This run uses the IHP SG13G2 PDK with a modified .lib file. The gates' delay, capacitance and power values were changed, so the results differ from those of the original IHP SG13G2. The other PDK files (.lef, .gds, wire RC) are unchanged.

`src/rtl/ped_crossing_ctrl.sv`:
```
// ped_crossing_ctrl: pedestrian WALK / DON'T-WALK controller driven by the
// one-hot light code of the upstream traffic-light FSM. Requests are latched,
// WALK is granted only at a red onset, and clearance flashes with a countdown.
// Any non-one-hot light code locks the block in FAULT until green is seen.
module ped_crossing_ctrl #(
  parameter int WALK_CYCLES  = 8,
  parameter int FLASH_CYCLES = 4
) (
  input  logic       clk,
  input  logic       reset,
  input  logic [2:0] light_in,
  input  logic       ped_btn,
  output logic       walk,
  output logic       dont_walk,
  output logic [3:0] countdown,
  output logic       req_pending,
  output logic       fault
);

  localparam logic [7:0] WALK_LOAD  = 8'(WALK_CYCLES - 1);
  localparam logic [3:0] FLASH_LOAD = 4'(FLASH_CYCLES);

  typedef enum logic [2:0] {
    IDLE,
    WAIT_RED,
    WALK,
    FLASH,
    FAULT
  } state_t;

  state_t     state;
  logic [7:0] cycle_cnt;
  logic       walk_q;
  logic       prev_red;
  logic       is_red;
  logic       is_one_hot;
  logic       red_onset;

  assign is_red     = (light_in == 3'b001);
  assign is_one_hot = (light_in == 3'b100) || (light_in == 3'b010) || (light_in == 3'b001);
  assign red_onset  = is_red && !prev_red;

  // The lamp can never show WALK unless the light is red right now, even if
  // the register still holds WALK during the cycle the light leaves red.
  assign walk = walk_q & is_red;

  // Main controller: reset, then fault lockout, then red-exit abort, then the
  // normal request / grant / clearance sequence.
  always_ff @(posedge clk) begin
    if (!reset) begin
      state       <= IDLE;
      walk_q      <= 1'b0;
      dont_walk   <= 1'b1;
      countdown   <= 4'd0;
      req_pending <= 1'b0;
      fault       <= 1'b0;
      prev_red    <= 1'b1;
      cycle_cnt   <= 8'd0;
    end else begin
      prev_red <= is_red;
      if (!is_one_hot) begin
        state       <= FAULT;
        walk_q      <= 1'b0;
        dont_walk   <= 1'b1;
        countdown   <= 4'd0;
        req_pending <= 1'b0;
        fault       <= 1'b1;
      end else begin
        case (state)
          IDLE: begin
            dont_walk <= 1'b1;
            if (ped_btn) req_pending <= 1'b1;
            if (req_pending || ped_btn) state <= WAIT_RED;
          end
          WAIT_RED: begin
            dont_walk <= 1'b1;
            if (red_onset) begin
              state       <= WALK;
              cycle_cnt   <= WALK_LOAD;
              req_pending <= 1'b0;
              walk_q      <= 1'b1;
              dont_walk   <= 1'b0;
            end else if (ped_btn) begin
              req_pending <= 1'b1;
            end
          end
          WALK: begin
            if (!is_red) begin
              state     <= IDLE;
              walk_q    <= 1'b0;
              dont_walk <= 1'b1;
              countdown <= 4'd0;
            end else if (cycle_cnt == 8'd0) begin
              state     <= FLASH;
              cycle_cnt <= {4'd0, FLASH_LOAD};
              countdown <= FLASH_LOAD;
              walk_q    <= 1'b0;
              dont_walk <= 1'b1;
            end else begin
              cycle_cnt <= cycle_cnt - 8'd1;
            end
          end
          FLASH: begin
            if (!is_red) begin
              state     <= IDLE;
              walk_q    <= 1'b0;
              dont_walk <= 1'b1;
              countdown <= 4'd0;
            end else begin
              if (ped_btn) req_pending <= 1'b1;
              if (countdown == 4'd1) begin
                countdown <= 4'd0;
                dont_walk <= 1'b1;
                state     <= req_pending ? WAIT_RED : IDLE;
              end else begin
                countdown <= countdown - 4'd1;
                dont_walk <= ~dont_walk;
              end
            end
          end
          FAULT: begin
            walk_q      <= 1'b0;
            dont_walk   <= 1'b1;
            countdown   <= 4'd0;
            req_pending <= 1'b0;
            if (light_in == 3'b100) begin
              state <= IDLE;
              fault <= 1'b0;
            end
          end
          default: begin
            state     <= IDLE;
            walk_q    <= 1'b0;
            dont_walk <= 1'b1;
            countdown <= 4'd0;
          end
        endcase
      end
    end
  end

endmodule

```
`config.mk`:
```
export PLATFORM = ihp-sg13g2
export DESIGN_NAME = ped_crossing_ctrl
export DESIGN_NICKNAME = d
export VERILOG_FILES = /design/src/rtl/ped_crossing_ctrl.sv
export SDC_FILE = /design/constraint.sdc
export NUM_CORES = 1
export LEC_CHECK = 0
export BUFFER_PORTS_ARGS = -buffer_cell sg13g2_buf_2
export CAP_MARGIN = 10
export CORE_MARGIN = 20
export CORE_UTILIZATION = 50
export CTS_BUF_LIST = sg13g2_buf_8
export DETAILED_ROUTE_END_ITERATION = 8
export LIB_FILES = /design/modified/sg13g2_stdcell_typ_1p20V_25C.lib
export MAX_ROUTING_LAYER = Metal4
export PLACE_DENSITY = 0.72
export SLEW_MARGIN = 40
export SYNTH_ARGS = -nofsm -noshare
export SYNTH_HDL_FRONTEND = slang
export SYNTH_SLANG_ARGS = --single-unit
```
`constraint.sdc`:
```
create_clock -name clk -period 0.9 [get_ports clk]
set_input_delay 0.045 -clock clk [delete_from_list [all_inputs] [get_ports clk]]
set_output_delay 0.045 -clock clk [all_outputs]
set_load 0.01 [all_outputs]
```
`ihp-sg13g2_excerpts/config.mk`:
```
# Excerpt of ihp-sg13g2/config.mk
# A value set with ?= is a default, which the design's own settings replace.
export DONT_USE_CELLS += \
sg13g2_lgcp_1 \
sg13g2_sighold \
sg13g2_slgcp_1 \
sg13g2_dfrbp_2
export IO_PLACER_V ?= Metal2
export IO_PLACER_H ?= Metal3
export MIN_ROUTING_LAYER    ?= Metal2
export MAX_ROUTING_LAYER    ?= Metal5
```
`ihp-sg13g2_excerpts/tech.lef`:
```
# Excerpt of ihp-sg13g2/lef/sg13g2_tech.lef
LAYER Metal2
  TYPE ROUTING ;
  DIRECTION VERTICAL ;
  PITCH 0.48 ;
  WIDTH 0.20 ;
END Metal2
LAYER Metal3
  TYPE ROUTING ;
  DIRECTION HORIZONTAL ;
  PITCH 0.42 ;
  WIDTH 0.20 ;
END Metal3
LAYER Metal4
  TYPE ROUTING ;
  DIRECTION VERTICAL ;
  PITCH 0.48 ;
  WIDTH 0.20 ;
END Metal4
LAYER Metal5
  TYPE ROUTING ;
  DIRECTION HORIZONTAL ;
  PITCH 0.42 ;
  WIDTH 0.20 ;
END Metal5
# Excerpt of ihp-sg13g2/lef/sg13g2_stdcell.lef
SITE CoreSite
  CLASS CORE ;
  SIZE 0.48 BY 3.78 ;
END CoreSite
```
`ihp-sg13g2_excerpts/setRC.tcl`:
```
# Excerpt of ihp-sg13g2/setRC.tcl
# Resistance in kohm and capacitance in pF, per um of wire. Final timing uses extracted values instead.
set_layer_rc -layer Metal2 -resistance 2.53519E-03 -capacitance 1.69121E-04
set_layer_rc -layer Metal3 -resistance 1.54329E-03 -capacitance 1.82832E-04
set_layer_rc -layer Metal4 -resistance 6.31424E-04 -capacitance 1.66454E-04
set_layer_rc -layer Metal5 -resistance 6.84051E-04 -capacitance 8.57431E-05
set_wire_rc -signal -resistance 2.07259E-03 -capacitance 1.73072E-04
set_wire_rc -clock -resistance 2.48603E-03 -capacitance 1.44812E-04
```
`ihp-sg13g2_excerpts/modified/cells.lib`:
```
/* Modified .lib (not the original IHP SG13G2 values) */
/* Excerpt of the modified library that the flow read. It holds, for a selection of cell families,
   the type with the most instances after synthesis. Some cells of the worst setup path after layout
   are included. Some of that path's arcs have their delay table, with only the index points near
   the path's slews and loads. Of an arc's conditions, only those that set its delay on the path are
   kept. The other tables are samples, cut to their first index points. Everything else is left out.
   */
/* /design/modified/sg13g2_stdcell_typ_1p20V_25C.lib (modified) */
library (sg13g2_stdcell_typ_1p20V_25C) {
  delay_model : table_lookup;
  capacitive_load_unit (1,pf);
  leakage_power_unit : "1pW";
  time_unit : "1ns";
  voltage_unit : "1V";
  input_threshold_pct_fall : 50;
  input_threshold_pct_rise : 50;
  nom_voltage : 1.2;
  output_threshold_pct_fall : 50;
  output_threshold_pct_rise : 50;
  slew_lower_threshold_pct_fall : 20;
  slew_lower_threshold_pct_rise : 20;
  slew_upper_threshold_pct_fall : 80;
  slew_upper_threshold_pct_rise : 80;
  power_lut_template (POWER_7x7ds1) {
    variable_1 : input_transition_time;
    variable_2 : total_output_net_capacitance;
  }
  lu_table_template (TIMING_DELAY_7x7ds1) {
    variable_1 : input_net_transition;
    variable_2 : total_output_net_capacitance;
  }
  power_lut_template (passive_POWER_7x1ds1) {
    variable_1 : input_transition_time;
  }
  cell (sg13g2_a21oi_1) {
    area : 9.072;
    cell_leakage_power : 119.056;
    pin (Y) {
      direction : "output";
      function : "!((A1*A2)+B1)";
      timing () {
        related_pin : "B1";
        timing_sense : negative_unate;
        timing_type : combinational;
        when : "(A1 * !A2)";
        cell_fall (TIMING_DELAY_7x7ds1) {
          index_1 ("0.0186, 0.0966");
          index_2 ("0.001, 0.0234");
          values ( \
            "0.0204802, 0.0684049", \
            "0.0405246, 0.110881" \
          );
        }
      }
      internal_power () {
        related_pin : "B1";
        rise_power (POWER_7x7ds1) {
          index_1 ("0.0186, 0.0966");
          index_2 ("0.001, 0.0234");
          values ( \
            "0.00242526, 0.00290915", \
            "0.00236097, 0.00264001" \
          );
        }
      }
    }
    pin (A1) {
      direction : "input";
      capacitance : 0.0030742;
    }
    pin (A2) {
      direction : "input";
      capacitance : 0.00311048;
    }
    pin (B1) {
      direction : "input";
      capacitance : 0.00293586;
    }
  }
  cell (sg13g2_a221oi_1) {
    area : 14.5152;
    pin (Y) {
      direction : "output";
      function : "!((A1*A2)+(B1*B2)+C1)";
      timing () {
        related_pin : "B1";
        timing_sense : negative_unate;
        timing_type : combinational;
        when : "(A1 * !A2 * B2 * !C1)";
        cell_rise (TIMING_DELAY_7x7ds1) {
          index_1 ("0.0186, 0.0966");
          index_2 ("0.001, 0.0234");
          values ( \
            "0.0878008, 0.272533", \
            "0.112337, 0.299874" \
          );
        }
      }
    }
    pin (A1) {
      direction : "input";
      capacitance : 0.00302588;
    }
    pin (A2) {
      direction : "input";
      capacitance : 0.00306252;
    }
    pin (B1) {
      direction : "input";
      capacitance : 0.00298302;
    }
    pin (B2) {
      direction : "input";
      capacitance : 0.003081;
    }
    pin (C1) {
      direction : "input";
      capacitance : 0.00291302;
    }
  }
  cell (sg13g2_and2_1) {
    area : 9.072;
    cell_leakage_power : 136.234;
    pin (X) {
      direction : "output";
      function : "(A*B)";
      timing () {
        related_pin : "A";
        timing_sense : positive_unate;
        timing_type : combinational;
        cell_rise (TIMING_DELAY_7x7ds1) {
          index_1 ("0.0186, 0.0966");
          index_2 ("0.001, 0.0234, 0.039");
          values ( \
            "0.0324858, 0.0661902, 0.0876046", \
            "0.0482587, 0.0824401, 0.103817" \
          );
        }
      }
    }
    pin (A) {
      direction : "input";
      capacitance : 0.00282224;
    }
    pin (B) {
      direction : "input";
      capacitance : 0.00281509;
    }
  }
  cell (sg13g2_buf_1) {
    area : 7.2576;
    pin (X) {
      direction : "output";
      function : "A";
      timing () {
        related_pin : "A";
        timing_sense : positive_unate;
        timing_type : combinational;
        cell_rise (TIMING_DELAY_7x7ds1) {
          index_1 ("0.0186, 0.0966");
          index_2 ("0.001, 0.0234");
          values ( \
            "0.0288265, 0.0668827", \
            "0.0481251, 0.0865522" \
          );
        }
      }
    }
    pin (A) {
      direction : "input";
      capacitance : 0.00210495;
    }
  }
  cell (sg13g2_buf_8) {
    area : 23.5872;
    cell_leakage_power : 734.251;
    pin (X) {
      direction : "output";
      function : "A";
    }
    pin (A) {
      direction : "input";
      capacitance : 0.00796618;
    }
  }
  cell (sg13g2_dfrbpq_1) {
    area : 48.9888;
    cell_leakage_power : 1010.82;
    pin (Q) {
      direction : "output";
      function : "IQ";
      timing () {
        related_pin : "CLK";
        timing_sense : non_unate;
        timing_type : rising_edge;
        cell_rise (TIMING_DELAY_7x7ds1) {
          index_1 ("0.0186, 0.0966, 0.174");
          index_2 ("0.0234, 0.039");
          values ( \
            "0.157305, 0.188059", \
            "0.184388, 0.215225", \
            "0.202527, 0.233356" \
          );
        }
      }
    }
    pin (CLK) {
      direction : "input";
      capacitance : 0.00265889;
      internal_power () {
        rise_power (passive_POWER_7x1ds1) {
          index_1 ("0.0186, 0.0966");
          values ( \
            "0.00718042, 0.00692933" \
          );
        }
      }
    }
    pin (D) {
      direction : "input";
      capacitance : 0.00136284;
    }
    pin (RESET_B) {
      direction : "input";
      capacitance : 0.00488319;
    }
    ff (IQ,IQN) {
      clear : "RESET_B'";
      clocked_on : "CLK";
      next_state : "D";
    }
  }
  cell (sg13g2_inv_1) {
    area : 5.4432;
    cell_leakage_power : 133.567;
    pin (Y) {
      direction : "output";
      function : "!(A)";
      timing () {
        related_pin : "A";
        timing_sense : negative_unate;
        timing_type : combinational;
        cell_rise (TIMING_DELAY_7x7ds1) {
          index_1 ("0.0186, 0.0966");
          index_2 ("0.001, 0.0234, 0.039");
          values ( \
            "0.0195365, 0.0806521, 0.12173", \
            "0.0378417, 0.12101, 0.163725" \
          );
        }
      }
    }
    pin (A) {
      direction : "input";
      capacitance : 0.00252336;
    }
  }
  cell (sg13g2_mux2_1) {
    area : 18.144;
    cell_leakage_power : 258.656;
    pin (X) {
      direction : "output";
      function : "(!S*A0)+(S*A1)";
      timing () {
        related_pin : "A0";
        timing_sense : positive_unate;
        timing_type : combinational;
        cell_rise (TIMING_DELAY_7x7ds1) {
          index_1 ("0.0186, 0.0966, 0.174");
          index_2 ("0.001, 0.0234");
          values ( \
            "0.0419918, 0.0795274", \
            "0.0608677, 0.0985802", \
            "0.0737127, 0.1119" \
          );
        }
      }
    }
    pin (A0) {
      direction : "input";
      capacitance : 0.00330885;
    }
    pin (A1) {
      direction : "input";
      capacitance : 0.00343269;
    }
    pin (S) {
      direction : "input";
      capacitance : 0.00600987;
    }
  }
  cell (sg13g2_nand2_1) {
    area : 7.2576;
    cell_leakage_power : 148.679;
    pin (Y) {
      direction : "output";
      function : "!(A*B)";
    }
    pin (A) {
      direction : "input";
      capacitance : 0.00334768;
    }
    pin (B) {
      direction : "input";
      capacitance : 0.00345462;
    }
  }
  cell (sg13g2_nand2b_1) {
    area : 9.072;
    pin (Y) {
      direction : "output";
      function : "!(!A_N*B)";
      timing () {
        related_pin : "B";
        timing_sense : negative_unate;
        timing_type : combinational;
        cell_fall (TIMING_DELAY_7x7ds1) {
          index_1 ("0.0966, 0.174, 0.3294");
          index_2 ("0.001, 0.0234");
          values ( \
            "0.0562756, 0.154529", \
            "0.0693918, 0.182925", \
            "0.0864869, 0.229788" \
          );
        }
      }
    }
    pin (A_N) {
      direction : "input";
      capacitance : 0.00260093;
    }
    pin (B) {
      direction : "input";
      capacitance : 0.00350943;
    }
  }
  cell (sg13g2_nor2_1) {
    area : 7.2576;
    cell_leakage_power : 178.286;
    pin (Y) {
      direction : "output";
      function : "!(A+B)";
      timing () {
        related_pin : "A";
        timing_sense : negative_unate;
        timing_type : combinational;
        cell_rise (TIMING_DELAY_7x7ds1) {
          index_1 ("0.0186, 0.0966, 0.174");
          index_2 ("0.001, 0.0234, 0.039");
          values ( \
            "0.020974, 0.0864585, 0.131348", \
            "0.0328053, 0.10202, 0.147061", \
            "0.039234, 0.115598, 0.161213" \
          );
        }
      }
    }
    pin (A) {
      direction : "input";
      capacitance : 0.00310149;
    }
    pin (B) {
      direction : "input";
      capacitance : 0.00297744;
    }
  }
  cell (sg13g2_o21ai_1) {
    area : 9.072;
    cell_leakage_power : 144.37;
    pin (Y) {
      direction : "output";
      function : "!((A1+A2)*B1)";
      timing () {
        related_pin : "A1";
        timing_sense : negative_unate;
        timing_type : combinational;
        cell_rise (TIMING_DELAY_7x7ds1) {
          index_1 ("0.0186, 0.0966");
          index_2 ("0.001, 0.0234");
          values ( \
            "0.05481, 0.183374", \
            "0.0781856, 0.209946" \
          );
        }
      }
      internal_power () {
        related_pin : "B1";
        rise_power (POWER_7x7ds1) {
          index_1 ("0.0186, 0.0966, 0.174");
          index_2 ("0.001, 0.0234");
          values ( \
            "0.00113925, 0.00148473", \
            "0.00103608, 0.00132595", \
            "0.00113583, 0.00122864" \
          );
        }
      }
    }
    pin (A1) {
      direction : "input";
      capacitance : 0.00350641;
    }
    pin (A2) {
      direction : "input";
      capacitance : 0.00347422;
    }
    pin (B1) {
      direction : "input";
      capacitance : 0.00333802;
    }
  }
  cell (sg13g2_or2_1) {
    area : 9.072;
    cell_leakage_power : 226.343;
    pin (X) {
      direction : "output";
      function : "(A+B)";
    }
    pin (A) {
      direction : "input";
      capacitance : 0.00219719;
    }
    pin (B) {
      direction : "input";
      capacitance : 0.00204444;
    }
  }
  cell (sg13g2_or2_2) {
    area : 10.8864;
    pin (X) {
      direction : "output";
      function : "(A+B)";
      timing () {
        related_pin : "B";
        timing_sense : positive_unate;
        timing_type : combinational;
        cell_rise (TIMING_DELAY_7x7ds1) {
          index_1 ("0.0186, 0.0966");
          index_2 ("0.001, 0.0468, 0.078");
          values ( \
            "0.0476303, 0.101688, 0.134744", \
            "0.0777434, 0.13256, 0.165678" \
          );
        }
      }
    }
    pin (A) {
      direction : "input";
      capacitance : 0.00218592;
    }
    pin (B) {
      direction : "input";
      capacitance : 0.00203243;
    }
  }
  cell (sg13g2_tiehi) {
    area : 7.2576;
    cell_leakage_power : 75.4859;
    pin (L_HI) {
      direction : "output";
      function : "1";
    }
  }
}
```
# results with the modified .lib
After elaboration in Yosys (flattened, before gate mapping)

Index checks and enable logic that the tools add are counted.

Register bits after elaboration: 20
Input bits: 6
Logic and storage cells: 93
Output and inout port bits: 8

Bitwise gates (word level): 4
Reductions and logical operators: 18
Add/sub/neg operators: 2
Equal/unequal tests: 23
Muxes and demuxes: 37

Operator list:

| cell                                                               | number |
|---|---|
| 3-bit two-way mux                                                  | 8 |
| 8-bit two-way mux                                                  | 3 |
| 1-bit two-way mux                                                  | 16 |
| 4-bit two-way mux                                                  | 4 |
| 8-bit one-hot mux with 2 select lines                              | 1 |
| 3-bit != test, second input constant                               | 5 |
| 3-bit one-hot mux with 5 select lines                              | 1 |
| 2-bit != test, second input constant                               | 6 |
| 4-bit one-hot mux with 3 select lines                              | 1 |
| 5-bit AND reduction                                                | 2 |
| 3-bit by 2-bit == test with 1-bit output, second input constant    | 3 |
| 8-bit logical NOT                                                  | 1 |
| 4-bit != test, second input constant                               | 2 |
| 1-bit one-hot mux with 4 select lines                              | 2 |
| 2-bit AND reduction                                                | 4 |
| 4-bit AND reduction                                                | 2 |
| 8-bit by 1-bit subtractor with 8-bit output, second input constant | 1 |
| 3-bit by 1-bit == test with 1-bit output, second input constant    | 2 |
| 3-bit == test, second input constant                               | 2 |
| 4-bit by 1-bit == test with 1-bit output, second input constant    | 1 |
| 2-bit by 1-bit != test with 1-bit output, second input constant    | 2 |
| 4-bit nonzero test                                                 | 1 |
| 4-bit by 1-bit subtractor with 4-bit output, second input constant | 1 |
| 3-bit logical NOT                                                  | 1 |
| other kinds (8)                                                    | 12 |

Longest topological paths before layout

Depth after elaboration: 5
Mapped depth: 6

Least setup slack after synthesis

Ideal clock, no wire load.

Kind: reg-to-reg
From: reg state[2]
To: reg countdown[3]
Cell stages (with the launch flop): 7
Arrival time: 0.684 ns
Buffers on the path: 1
Path slack: 0.129 ns
Period minus slack after synthesis: 0.771 ns
Library setup time: 0.087 ns
Cells stage by stage: dfrbpq_1 > buf_16 > nor2b_2 > nand4_1 > o21ai_1 > a22oi_1 > a21oi_1

Word-level cells in the longest chain between the ends: 4
Elaborated cells on any way between the ends: 9
Classes of those cells: 4 x eq/ne; 1 x mux; 1 x bitwise; 3 x reduce/logical

RTL lines:

| what                                                                          | RTL line | source |
|---|---|---|
| start: declaration                                                            | 31       | `state_t state;` |
| start signal: assignment                                                      | 114      | `state <= req_pending ? WAIT_RED : IDLE;` |
| branches (longest 4 deep; another with 4-bit one-hot mux with 3 select lines) | n/a      |  |
| end signal: assignment                                                        | 116      | `countdown <= countdown - 4'd1;` |
| end: declaration                                                              | 15       | `output logic [3:0] countdown,` |

Parallel ways; which one is timed is not known.
A chain may end at the register's enable or synchronous reset.

Worst setup path in the final report

From: reg state[1]
To: reg state[0]

Word-level cells in the longest chain between the ends: 3
Elaborated cells on any way between the ends: 12
Classes of those cells: 9 x eq/ne; 1 x mux; 2 x reduce/logical

RTL lines:

| what                                                                   | RTL line | source |
|---|---|---|
| 3-bit by 2-bit == test with 1-bit output, or another cell as far along | 69       | `case (state)` |
| 3-bit != test (no source line) / 2-bit != test (equally long branches) | n/a      |  |
| 5-bit AND reduction (no source line)                                   | n/a      |  |

Several ways; a longest one is shown, not always the timed one.

Cells and area after synthesis, for the excerpt's cell types

Instances and area:

| library cell     | number | area (um^2) |
|---|---|---|
| a21oi_1          | 21     | 190.5 |
| dfrbpq_1         | 20     | 979.8 |
| nor2_1           | 17     | 123.4 |
| o21ai_1          | 14     | 127.0 |
| nand2_1          | 13     | 94.3 |
| inv_1            | 12     | 65.3 |
| nand2b_1         | 9      | 81.6 |
| and2_1           | 4      | 36.3 |
| a221oi_1         | 3      | 43.5 |
| or2_1            | 3      | 27.2 |
| buf_8            | 2      | 47.2 |
| buf_1            | 2      | 14.5 |
| mux2_1           | 1      | 18.1 |
| or2_2            | 1      | 10.9 |
| tiehi            | 1      | 7.3 |
| other types (18) | 41     | 473.4 |
| all cells        | 164    | 2340.5 |

Worst setup path after layout, arc by arc

With extracted wires. A load is pins plus wire; the timer also models wire resistance, so a delay can differ from the table's value at that load.

Kind: reg-to-reg
Launch clock arrival: 0.0751 ns

Arcs:

| library cell | timing arc | transitions  | wire delay to the input (ns) | input transition (ns) | fanout | load capacitance (pF) | cell delay (ns) |
|---|---|---|---|---|---|---|---|
| dfrbpq_1     | CLK to Q   | rise to rise | 0.0000                       | 0.0138                | 7      | 0.0262                | 0.1611 |
| buf_1        | A to X     | rise to rise | 0.0001                       | 0.0797                | 6      | 0.0232                | 0.0818 |
| or2_2        | B to X     | rise to rise | 0.0001                       | 0.0587                | 2      | 0.0107                | 0.0746 |
| a21oi_1      | B1 to Y    | rise to fall | 0.0000                       | 0.0282                | 1      | 0.0041                | 0.0299 |
| a22oi_1      | A2 to Y    | fall to rise | 0.0000                       | 0.0428                | 3      | 0.0175                | 0.1544 |
| nand2b_1     | B to Y     | rise to fall | 0.0003                       | 0.1640                | 1      | 0.0067                | 0.0958 |
| a221oi_1     | B1 to Y    | fall to rise | 0.0001                       | 0.0603                | 1      | 0.0035                | 0.1216 |

Arrival time: 0.7952 ns
Data required time: 0.8750 ns
Path slack: 0.0799 ns

# results with the modified .lib
==> flow_summary.yaml <==
sta:
  slew_headroom_pct: 92.33
  worst_pin_slew_ns: 0.1922
  rsz0062_at_grt: "no"
  timing.final.setup_violations: 0
  final.setup_skew_ns: 0.0006757
  hold_violations: 0
  totalNegativeSetupSlack_ns: 0
  period_minus_slack_ns: 0.8201
  timing.final.max_slew_violations: 0
  finalCritPeriodShare_pct: 91.13
  max_fanout_violation_count: 0
  hold_ws_ns: 0.09262
  achievable_freq_ghz: 1.219
worst_setup_path:
  critical_path_cell_count: 6
  worst_setup_path_end: "state[0]"
  reg2reg_capture_point: "state[0]"
  path_class: "reg -> reg"
  critical-path-slowest-cell: "sg13g2_dfrbpq_1"
  cp_num_buf_inv: 1
  cpPeakStageDelay_ns: 0.16
  crit_family: "compound AO/OA/AOI/OAI gates"
  r2r_setup_slk_ns: 0.08
  critical_path.startpoint: "state[1]"
  timing.critical_path.from_type: "flip-flop"
  reg2regPathDepth: 6
  worstPathCellList: "buf_1 -> or2_2 -> a21oi_1 -> a22oi_1 -> nand2b_1 -> a221oi_1"
  critical_path_peak_fanout: 7
  cp-end-kind: "flip-flop"
  cp_data_arrival_time_ns: 0.80
  worstPathRequired_ns: 0.88
  reg2reg_from: "state[1]"
drt:
  post_drt_via_cell_ratio: 6.067
  detail_route.drc_violations: 0
  number_of_detailed_routing_iterations_run_before_antenna_repair: 4
  detail_route.iter0.violations: 130
  routedWlPerCell_um: 20.77
  drt.antenna.violating_nets: 0
  route.vias.total: 1268
  wirelength_mm: 4.341
synthesis:
  post-synth-top-count-cell: "sg13g2_a21oi_1"
  netlist_area_um2: 2341
  netlist_top_cells_area: "sg13g2_dfrbpq_1, sg13g2_a21oi_1, sg13g2_o21ai_1, sg13g2_nor2_1, sg13g2_nand2_1"
  ys_types: 33
  post_synth_inst_count: 164
  netlist.area_leader.share_pct: 41.86
  ys.warnings.count: 1
  post_synth.cell_area_avg_um2: 14.27
  ys_ff_latch: 20
  synth_top_cell_by_area: "sg13g2_dfrbpq_1"
  synth_top_cells_by_count: "sg13g2_a21oi_1, sg13g2_dfrbpq_1, sg13g2_nor2_1"
  synth_seq_area_share_pct: 41.86
  synth_flop_cell: "sg13g2_dfrbpq_1"
cts:
  root_buffer: "sg13g2_buf_8"
  cells_resized_by_post_cts_repair: 0
  clock_insertion_delay_at_the_later_pin_of_the_skew_report_ns: 0.08
  cts_tree: "done"
  num_cts_buffers: 5
  cts.sinks: 20
  clock_path_buffers: 2
  cts_max_level: 2
  worst_setup_hold_path_clk_slew_ns: 0.01
power_and_ir_drop:
  irDropWorstVdd_v: 0.005619
  power.density_cell_area_nw_per_um2: 580.2
  power_leakage_nw: 158.5
outcome:
  run_status: "finished, final reports clean"
floorplanning:
  fp-row-count: 17
  initial_util_pct: 53.44
  floorplan.die.height_um: 108.4
  chipWidth_um: 108.4
  design.die.area_um2: 11750
  boundaryPins: 14
  core-area_um2: 4380
  well_tap_count: 0
placement:
  number_of_i_o_port_buffers: 13
  gp_congestion: 0.6389
  dp_hpwl_mm: 3.567
global_routing:
  grt-ovfl-total: 0
  grt_first_pass_wirelength_mm: 7.279
  grt_pass1_vias: 1254
  groute.usage.overall_pct: 7.538
  grt_start_max_net_pins: 9
  number_of_antenna_violations_at_the_first_check_in_global_routing: 0
final_layout:
  area_delta_synth_final_pct: 15.19
  fin_util_pct: 61.56
  antenna_cells_inserted: 0
  share_of_cells_above_drive_strength_1_pct: 12.44
  nNetsFinal: 217
worst_hold_path:
  hold_path.class: "in -> reg"
  min-delay-start: "reset"
job:
  cap_viol_max_count: 0
-- final cells by class --
| class | count | area, um2 |
|---|---|---|
| clock buffer | 5 | 117.9 |
| fill | 249 | 1684 |
| inverter | 14 | 83.46 |
| multi-input combinational | 123 | 1149 |
| sequential | 20 | 979.8 |
| tie | 20 | 145.2 |
| timing repair buffer | 27 | 221.4 |
-- per-stage QoR --
| step | setup slack [ns] | cells | total power [mW] | area, um2 |
|---|---|---|---|---|
| 4_1_cts | 0.09169 | 207 | 1.573 | 2680 |
| 3_5_place_dp | 0.09779 | 202 | 0.9442 | 2562 |
| 3_3_place_gp | 0.1238 | 202 | 0.9391 | 2562 |
| 2_1_floorplan | 0.1292 | 183 | 0.9216 | 2478 |
| 6_report | 0.07986 | 209 | 1.564 | 2696 |
| 5_1_grt | 0.007047 | 209 | 1.628 | 2696 |
-- cells by family (layout without fill, tap and decap cells) --
family,after synthesis,in the layout,synth area share [%]
AND/OR/NAND/NOR,80,80,30.93
multiplexers,1,1,0.7752
buffers and inverters,20,46,8.760
other,1,20,0.3101
AO/OA/AOI/OAI,42,42,17.36
flip-flops,20,20,41.86
-- worst min-delay path by stage --
stage / end / cells past startpoint
6_report: prev_red / 2
5_1_grt: prev_red / 2
4_1_cts: prev_red / 2
3_5_place_dp: prev_red / 2
3_3_place_gp: prev_red / 2
2_1_floorplan: req_pending / 4
-- routing by layer --
layer,GRT usage (%),wire length [um],vias up
Metal5,-,0,-
Metal4,0,330,0
Metal3,8.158,1879,49
Metal2,14.24,2131,559
Metal1,-,-,660
-- power by group --
part	switching [mW]	total, mW	internal, mW
clock network	0.207	0.617	0.409
registers	0.0106	0.803	0.792
logic	0.0919	0.145	0.0527
-- what timing repair did --
| item | in CTS | in global routing |
|---|---|---|
| endpoints found under the setup margin | 0 | 2 |
| hold buffers | 0 | 0 |
| setup buffers | 0 | 2 |
-- sequential cells by signal, summed over array words and instances, names as in the netlist --
name,cells
fault,1
cycle_cnt,8
state,3
prev_red,1
countdown,4
req_pending,1
walk_q,1
dont_walk,1
-- worst register-to-register path, stage by stage, from the launching register on --
cell and delay, ns:
sg13g2_dfrbpq_1 0.16, sg13g2_buf_1 0.08, sg13g2_or2_2 0.07, sg13g2_a21oi_1 0.03, sg13g2_a22oi_1 0.15, sg13g2_nand2b_1 0.10, sg13g2_a221oi_1 0.12
-- cells in the final DEF, fill, tap and decap left out, types with 3 or more instances in the layout --
cell / n
sg13g2_a22oi_1: 3
sg13g2_nand2b_1: 9
sg13g2_or2_1: 3
sg13g2_and2_1: 4
sg13g2_inv_1: 12
sg13g2_dfrbpq_1: 20
sg13g2_buf_2: 14
sg13g2_buf_8: 5
sg13g2_nor2b_1: 3
sg13g2_a21oi_1: 21
sg13g2_a221oi_1: 3
sg13g2_nor4_1: 7
sg13g2_nand2_1: 13
sg13g2_tiehi: 20
sg13g2_o21ai_1: 14
sg13g2_nor2_1: 17
sg13g2_buf_1: 13
sg13g2_nand4_1: 4
sg13g2_nor3_1: 8
sg13g2_nand3_1: 4
No activity file was read; power rests on OpenSTA's default activity.
